$ cat src/rtl/carrylook_pkg.sv
// Shared constants, types and helpers for the two-level carry-lookahead adder.
package carrylook_pkg;

  localparam int unsigned GRP_W = 4;
  localparam int unsigned MAX_W = 64;

  // Group-level generate/propagate pair
  typedef struct packed {
    logic g;
    logic p;
  } pg_t;

  function automatic int unsigned num_groups(input int unsigned width);
    return width / GRP_W;
  endfunction

endpackage

$ cat src/rtl/cla_group4.sv
// Combinational 4-bit lookahead unit: internal carries plus group generate/propagate.
module cla_group4
  import carrylook_pkg::*;
(
  input  logic [GRP_W-1:0] g,
  input  logic [GRP_W-1:0] p,
  input  logic             ci,
  output logic [GRP_W-1:1] c,
  output logic             G,
  output logic             P
);

  // Each carry is a flat sum of products of g, p and ci
  assign c[1] = g[0]
              | (p[0] & ci);

  assign c[2] = g[1]
              | (p[1] & g[0])
              | (p[1] & p[0] & ci);

  assign c[3] = g[2]
              | (p[2] & g[1])
              | (p[2] & p[1] & g[0])
              | (p[2] & p[1] & p[0] & ci);

  assign G    = g[3]
              | (p[3] & g[2])
              | (p[3] & p[2] & g[1])
              | (p[3] & p[2] & p[1] & g[0]);

  assign P    = p[0] & p[1] & p[2] & p[3];

endmodule

$ cat src/rtl/carry_lookahead_adder.sv
// Registered two-level carry-lookahead adder with valid qualifier.
// Define CARRYLOOK_OVF_EN to add the registered signed-overflow output ovf.
module carry_lookahead_adder
  import carrylook_pkg::*;
#(
  parameter int unsigned WIDTH = 4
) (
  input  logic             clk,
  input  logic             rst_n,
  input  logic             in_valid,
  input  logic [WIDTH-1:0] a,
  input  logic [WIDTH-1:0] b,
  input  logic             cin,
  output logic [WIDTH-1:0] S,
  output logic             Cout,
`ifdef CARRYLOOK_OVF_EN
  output logic             ovf,
`endif
  output logic             out_valid
);

  localparam int unsigned NG = num_groups(WIDTH);

  if ((WIDTH == 0) || ((WIDTH % GRP_W) != 0) || (WIDTH > MAX_W)) begin : g_bad_width
    $error("carry_lookahead_adder: WIDTH must be a positive multiple of 4, at most 64");
  end

  logic [WIDTH-1:0] w_g;
  logic [WIDTH-1:0] w_p;
  logic [WIDTH:0]   w_c;
  pg_t  [NG-1:0]    w_grp;
  logic [NG:0]      w_gx;
  logic [NG:0]      w_px;
  logic [NG:0]      w_gci;

  logic [WIDTH-1:0] r_sum;
  logic             r_cout;
  logic             r_valid;

  assign w_g = a & b;
  assign w_p = a ^ b;

  // First level: one lookahead unit per 4-bit group
  for (genvar k = 0; k < NG; k++) begin : g_grp
    cla_group4 u_grp (
      .g  (w_g[k*GRP_W +: GRP_W]),
      .p  (w_p[k*GRP_W +: GRP_W]),
      .ci (w_gci[k]),
      .c  (w_c[k*GRP_W+1 +: GRP_W-1]),
      .G  (w_grp[k].g),
      .P  (w_grp[k].p)
    );
    assign w_c[k*GRP_W] = w_gci[k];
    assign w_gx[k+1]    = w_grp[k].g;
    assign w_px[k+1]    = w_grp[k].p;
  end

  // cin acts as the generate of a virtual group below group 0
  assign w_gx[0] = cin;
  assign w_px[0] = 1'b0;
  assign w_c[WIDTH] = w_gci[NG];

  // Second level: carry into group k = OR_j gx[j] & px[j+1..k], all terms in parallel
  always_comb begin : second_level
    logic w_term;
    logic w_sop;
    w_gci  = '0;
    w_term = 1'b0;
    w_sop  = 1'b0;
    w_gci[0] = cin;
    for (int k = 1; k <= int'(NG); k++) begin
      w_sop = 1'b0;
      for (int j = 0; j < k; j++) begin
        w_term = w_gx[j];
        for (int m = j + 1; m < k; m++) begin
          w_term = w_term & w_px[m];
        end
        w_sop = w_sop | (w_term & w_px[k] ) | (j == k - 1 ? w_gx[k] : 1'b0);
      end
      w_gci[k] = w_sop;
    end
  end

`ifdef CARRYLOOK_OVF_EN
  logic r_ovf;
`endif

  // Output registers; idle cycles hold the last result
  always_ff @(posedge clk) begin
    if (!rst_n) begin
      r_sum   <= '0;
      r_cout  <= 1'b0;
      r_valid <= 1'b0;
`ifdef CARRYLOOK_OVF_EN
      r_ovf   <= 1'b0;
`endif
    end else begin
      r_valid <= in_valid;
      if (in_valid) begin
        r_sum  <= w_p ^ w_c[WIDTH-1:0];
        r_cout <= w_c[WIDTH];
`ifdef CARRYLOOK_OVF_EN
        r_ovf  <= w_c[WIDTH] ^ w_c[WIDTH-1];
`endif
      end
    end
  end

  assign S         = r_sum;
  assign Cout      = r_cout;
  assign out_valid = r_valid;
`ifdef CARRYLOOK_OVF_EN
  assign ovf       = r_ovf;
`endif

endmodule

$ cat config.mk
export PLATFORM = ihp-sg13g2
export DESIGN_NAME = carry_lookahead_adder
export DESIGN_NICKNAME = d
export VERILOG_FILES = /design/src/rtl/carrylook_pkg.sv /design/src/rtl/cla_group4.sv /design/src/rtl/carry_lookahead_adder.sv
export SDC_FILE = /design/constraint.sdc
export NUM_CORES = 1
export LEC_CHECK = 0
export ABC_AREA = 0
export BUFFER_PORTS_ARGS = -buffer_cell sg13g2_buf_2
export CAP_MARGIN = 20
export CORE_AREA = 18 18 81 84
export CTS_BUF_LIST = sg13g2_buf_2 sg13g2_buf_4 sg13g2_buf_8
export CTS_CLUSTER_SIZE = 7
export DETAILED_ROUTE_END_ITERATION = 6
export DIE_AREA = 0 0 99 102
export SETUP_SLACK_MARGIN = 0.5
export SKIP_LAST_GASP = 1
export SLEW_MARGIN = 20
export SYNTH_ARGS = -nofsm -noshare
export SYNTH_HDL_FRONTEND = slang
export SYNTH_SLANG_ARGS = --single-unit
export TNS_END_PERCENT = 30
$ cat constraint.sdc
create_clock -name clk -period 1.4 [get_ports clk]
set_clock_uncertainty 0.2 [all_clocks]
set_input_delay 0.28 -clock clk [delete_from_list [all_inputs] [get_ports clk]]
set_output_delay 0.28 -clock clk [all_outputs]
set_load 0.02 [all_outputs]
Yosys cells after proc, flatten, opt, wreduce, memory -nomap -nowiden. Index checks and enable logic that the tools add are counted.

Flip-flop bits (word level): 6. Word-level logic and storage cells: 33.

Bitwise operators: 30.

Operator list (number): $and A1 B1 Y1 (17); $or A1 B1 Y1 (10); $xor A4 B4 Y4 (2); $and A4 B4 Y4 (1).

Longest topological paths before layout. Gate-level depths: netlist of run 1.

Depth in word-level cells: 6. Mapped depth: 5. Gate-level depth less buffers: 4.

By module. From an unflattened synthesis of run 1, not the netlist that was laid out.

Cell total of the unflattened synthesis: 52. Area total of the unflattened synthesis: 841.9 um^2.

Modules (own cells, without submodules): carry_lookahead_adder (times used 1, cells an instance 41, area each 733.0 um^2); cla_group4 (times used 1, cells an instance 11, area each 108.9 um^2).

Worst setup path after synthesis of run 1. Ideal clock, no wire load.

Kind: input -> register. Start point: in cin. End point: reg r_cout, in the netlist Cout. Setup time: 0.123 ns. Arrival: 0.687 ns. Data required time: 1.077 ns. Path slack: 0.389 ns. Stages on the path: 4. Path buffers: 0. Cells stage by stage: a21o_2 -> a21o_1 -> a22oi_1 -> o21ai_1.

Word-level cells in the longest chain between the ends: 2.

Ends and longest elaborated chain: start: declaration (line carry_lookahead_adder.sv:13) `input logic cin,`; $and A1 B1 Y1 (line carry_lookahead_adder.sv:78) `w_sop = w_sop | (w_term & w_px[k] ) | (j == k - 1 ? w_gx[k] : 1'b0);`; $or A1 B1 Y1 (line carry_lookahead_adder.sv:78); end signal: assignment (line carry_lookahead_adder.sv:101) `r_cout <= w_c[WIDTH];`; end: declaration (line carry_lookahead_adder.sv:37) `logic r_cout;`.

No other way between the ends. A chain may end at the register's enable or synchronous reset.

Final worst setup path of run 1. Same ends and word-level chain as after synthesis.

==> results.yml, run 1 <==
outcome:
  status: "complete, no violations"
synthesis:
  synth_area_sq_um: 793
  avgSynthCellArea_sq_um: 14.7
  synth.top_cells.by_count: "6 x dfrbpq_1, 5 x xnor2_1"
  synthTopCellsByArea: "dfrbpq_1 37%, xnor2_1 9.2%, and2_1 4.6%, nand3_1 4.6%, o21ai_1 4.6%"
  netlist-cell-type-count: 24
  synth_top_area_share_pct: 37.1
  netlist_instances: 54
  synth_warnings: 1
  synth-seq-cells: 6
  yosysTopAreaCell: "dfrbpq_1"
  seq_area_frac_synth_pct: 37.1
  yosysMostFrequentCell: "dfrbpq_1"
  synth_ff_type: "dfrbpq_1"
sta:
  finalHoldViolCount: 0
  tns_ns: 0
  slew_headroom_pct: 94.1
  timing.fmax_mhz: 1020
  rsz0062_at_grt: "yes"
  period_share_pct: 70.2
  finalMaxSlewViolations: 0
  fin_crit_ns: 0.983
  worstMarginPinSlew_ns: 0.148
  drv_fanout: 0
  finalSetupViolCount: 0
floorplanning:
  start_util_pct: 19.8
  die_w_um: 99
  core_area_sq_um: 4010
  die_h_um: 102
  rows: 17
  taps: 0
  io_pins: 18
  dieArea_sq_um: 10100
routing:
  routed_wl_mm: 1.69
  drcViolationCount: 0
  drt_iter0_markers: 19
  drtPass1Iterations: 2
  wire_per_inst_um: 20.8
  viasPerCell: 5.26
  num_vias: 426
  ant_nets: 0
worst_setup_path:
  path_cells: "buf_16 > or2_1 > a21o_1 > a22oi_1 > o21ai_1"
  max_stage_delay_ns: 0.16
  worstSetupStartpointType: "input port"
  cp_top_family: "compound AO/OA/AOI/OAI gates"
  crit_buf_inv: 1
  setup.worst_path.class: "input port to flop"
  ff2ff_setup_slack_ns: 0.62
  endpoint_kind: "flop"
  crit_path_max_fanout: 4
  cp.required_ns: 1.23
  crit_arrival_ns: 0.81
  critPathSlowestCell: "a21o_1"
power:
  leakagePower_nw: 185
  internal_power_w: 0.000345
  power_frac_seq_pct: 58.6
  powerDensity_nw_per_um2: 393
  swShare_pct: 20.5
  switchingPower_w: 0.0000888
  peakVddDrop_uv: 1960
  pwr-share-clk_pct: 18.0
  p_comb_share_pct: 23.4
final_layout:
  final_area_sq_um: 1100
  syn_to_final_growth_pct: 39.4
  multi_input_area_sq_um: 477
  finalNonFillerCells: 81
  register_area_sq_um: 294
  nFillCells: 293
  num-nets-final: 95
  final_util_pct: 27.6
  drive_gt1_share_pct: 29.6
  antenna_cells: 0
placement:
  place_congestion: 0.473
  dp.cells: 76
  placed_area_sq_um: 976
  dp.final_hpwl_mm: 1.38
  port_buffers: 17
clock_tree:
  insertion_delay_ns: 0.14
  cts_htree_levels: 1
  cts_tree: "done"
  cts_root_buf: "buf_2"
  cts_buffer_depth: 2
  cts_sinks: 6
  clk_pin_slew_ns: 0.04
  cts_inserted_buffers: 3
  cts-hold-fix-buffers: 0
grt:
  grt_pass1_wl_mm: 2.68
  grt_max_degree: 8
  grt_pass1_vias: 442
  gr-total-overflow: 0
  track_usage_pct: 2.46
  antenna_found_initial: 0
min_path:
  hold_path_class: "input port to flop"
run:
  maxCapViolCount: 0
==> cell usage in the layout, fill, tap and decap left out, types with 2 or more instances in the layout <==
master	count
buf_2	17
dfrbpq_1	6
tiehi	6
xnor2_1	5
nor2_1	4
and2_1	4
o21ai_1	4
nand3_1	4
or2_1	3
nand4_1	3
buf_8	3
nor2b_1	2
nand2_1	2
a22oi_1	2
nand2b_1	2
buf_1	2
==> cells by family after synthesis <==
group / count (synthesis) / share of synthesized area, %
AO/OA/AOI/OAI: 11 / 14.9
other: 1 / 0.915
AND/OR/NAND/NOR: 27 / 31.4
flip-flops: 6 / 37.1
multiplexers: 1 / 2.29
XOR/XNOR: 6 / 11.0
buffers and inverters: 2 / 2.52
==> state kept, by name (all words and copies together), names as in the netlist <==
| signal | flops |
|---|---|
| out_valid | 1 |
| Cout | 1 |
| S | 4 |
==> path summary, 6_finish.rpt <==
kind,from,end,depth (start not counted)
max,cin,Cout,5
min,rst_n,S[0],2
max reg2reg,Cout,Cout,3
min reg2reg,S[2],S[2],2
==> cell type report <==
class	count	share of cell area, %
flip-flops and latches	6	26.6
inverters	1	0.493
tie cells	6	3.94
repair buffers	20	23.3
clock buffers	3	2.46
multi-input cells	45	43.2
==> worst reg2reg max path: cells and delay by family, from the launching register on <==
kind               cells  stage delay, ns
AOI/OAI and AO/OA      2            0.15
and+or+nand+nor        1            0.08
DFF                    1            0.22
==> through the flow <==
stage	setup slack (ns)	power, W	hold slack, ns
6_report	0.417	0.000434	0.130
5_1_grt	0.393	0.000457	0.127
4_1_cts	0.441	0.000431	0.126
3_5_place_dp	0.270	0.000344	0.141
3_3_place_gp	0.278	0.000342	0.133
2_1_floorplan	0.409	0.000308	0.163
==> repair_timing <==
| item | in CTS | in global routing |
|---|---|---|
| gates resized for setup | 4 | 3 |
| setup buffers | 2 | 0 |
| setup endpoints to repair | 10 | 11 |
| pin swaps | 2 | 0 |
==> power groups by stage <==
stage	combinational [W]	clock, W	sequential, W
detailed placement	0.0000872	0	0.000257
global placement	0.0000858	0	0.000257
global route	0.000112	0.0000893	0.000256
CTS	0.0000954	0.0000808	0.000254
finish	0.000102	0.0000780	0.000254
floorplan	0.0000448	0	0.000263
==> per-layer routing <==
metal | wire length, um | global-route usage (%)
Metal3 | 700 | 3.90
Metal4 | 21 | 0
Metal2 | 965 | 6.16
Metal5 | 0 | 0
(Power assumes the default switching activity.)
==> run 2, diff against run 1 <==
Clock period 1.4 ns to 0.9 ns, I/O delays scaled along.
==> run 2 against run 1 <==
Compared with the run above:
- combinational power is 79% higher
- worst hold slack worse by 0.053 ns
- sequential power is 56% higher
- cell count is 22% higher
- sequential share of layout area is 3.2 points lower
- power is 61% higher
- register-to-register slack worse by 0.52 ns
- critical endpoint is now S[3]
- largest power group unchanged
- highest routed layer unchanged
==> results.yml, run 2 (synthesized netlist as in run 1, its figures left out) <==
worst_setup_path:
  worstReg2RegStart: "S[3]"
  crit_buf_inv: 1
  cp_top_family: "simple AND/OR/NAND/NOR gates"
  worstSetupStartpointType: "input port"
  max_stage_delay_ns: 0.15
  critPathSlowestCell: "xnor2_1"
  cp.required_ns: 0.71
  startpoint: "a[3]"
  crit_arrival_ns: 0.70
  crit_path_max_fanout: 3
  path_cells: "buf_2 > xnor2_1 > nand3_1 > nand4_1 > nor3_2"
  endpoint_kind: "flop"
  setup.worst_path.class: "input port to flop"
final_layout:
  num-nets-final: 113
  syn_to_final_growth_pct: 59.3
  most-common-layout-cells: "19 x buf_1, 18 x buf_2, 6 x tiehi"
  antenna_cells: 0
  nFillCells: 286
  final_area_sq_um: 1260
  drive_gt1_share_pct: 29.3
  layout_commonest_cell: "buf_1"
  largest_register_ffs: 4
sta:
  finalMaxSlewViolations: 0
  period_share_pct: 99.2
  finalSetupViolCount: 0
  drv_fanout: 0
  hold_ws_ns: 0.0772
  fin_crit_ns: 0.893
  slew_headroom_pct: 93.5
  tns_ns: 0
  fin_ws_ns: 0.00703
  rsz0062_at_grt: "yes"
  worstMarginPinSlew_ns: 0.164
  finalHoldViolCount: 0
  timing.fmax_mhz: 1120
floorplanning:
  start_util_pct: 19.8
  io_pins: 18
  die_w_um: 99
  core_area_sq_um: 4010
  taps: 0
  dieArea_sq_um: 10100
  rows: 17
  die_h_um: 102
routing:
  drtPass1Iterations: 4
  wire_per_inst_um: 19.1
  viasPerCell: 5.14
  drcViolationCount: 0
  num_vias: 509
  routed_wl_mm: 1.89
  ant_nets: 0
  drt_iter0_markers: 29
placement:
  dp.final_hpwl_mm: 1.55
  place_congestion: 0.471
  placed_area_sq_um: 1120
  port_buffers: 17
  pre_cts_ws_ns: -0.146
clock_tree:
  clk_pin_slew_ns: 0.04
  insertion_delay_ns: 0.14
  cts_htree_levels: 1
  cts_buffer_depth: 2
  cts_tree: "done"
  cts_sinks: 6
  cts_inserted_buffers: 3
  cts_root_buf: "buf_2"
  cts-hold-fix-buffers: 0
grt:
  antenna_found_initial: 0
  grt_max_degree: 8
  grt_pass1_vias: 511
  gr-total-overflow: 0
  grt_pass1_wl_mm: 3.04
  track_usage_pct: 2.84
power:
  peakVddDrop_uv: 1250
  powerDensity_nw_per_um2: 555
  leakagePower_nw: 177
run:
  maxCapViolCount: 0
min_path:
  min_from: "rst_n"
  hold_path_class: "input port to flop"
outcome:
  status: "complete, no violations"
## run 2: repair_timing
action                     in CTS  in global routing
setup buffers                   3                  0
gates resized for setup         8                  2
pin swaps                       5                  4
setup endpoints to repair      12                 12
cloned                          0                  0
## run 2: worst register-to-register path: cells and delay by family (launching register included)
| kind | cells | stage delay (ns) |
|---|---|---|
| DFF | 1 | 0.18 |
| and+or+nand+nor | 3 | 0.29 |
## run 2: final timing paths
| check | end | slack (ns) | cells past startpoint |
|---|---|---|---|
| worst max-delay path | S[3] | 0.007 | 5 |
| worst min-delay path | S[0] | 0.08 | 3 |
| worst max register to register | S[3] | 0.10 | 3 |
| worst min register to register | S[2] | 0.14 | 2 |
## run 2: cell type report
cell class                      count  area [sq um]  share of cell area (%)
Multi-Input combinational cell     45           501                    39.7
Timing Repair Buffer               38           390                    30.9
Sequential cell                     6           296                    23.4
Tie cell                            6          43.5                    3.45
Clock buffer                        3          27.2                    2.16
Inverter                            1          5.44                   0.431
## run 2: through the flow
stage / total power [W] / utilization (%) / instances
final: 0.000701 / 31.5 / 99
after global routing: 0.000735 / 31.5 / 99
after global placement: 0.000552 / 27.8 / 93
after detailed placement: 0.000557 / 27.8 / 93
after floorplan: 0.000479 / - / 59
after CTS: 0.000702 / 31.2 / 99
## run 2: power breakdown
group	switching, W	total (W)	internal [W]
registers	0.00000791	0.000396	0.000389
logic	0.0000849	0.000183	0.0000986
clock network	0.0000555	0.000121	0.0000653
## run 2: per-layer routing
layer | global-route usage (%) | vias to the layer above | wire (um) | share of wire (%)
Metal5 | 0 | - | 0 | 0
Metal4 | 0 | 0 | 22 | 1.2
Metal3 | 4.05 | 2 | 783 | 41
Metal2 | 7.66 | 225 | 1080 | 57
Metal1 | - | 282 | - | -
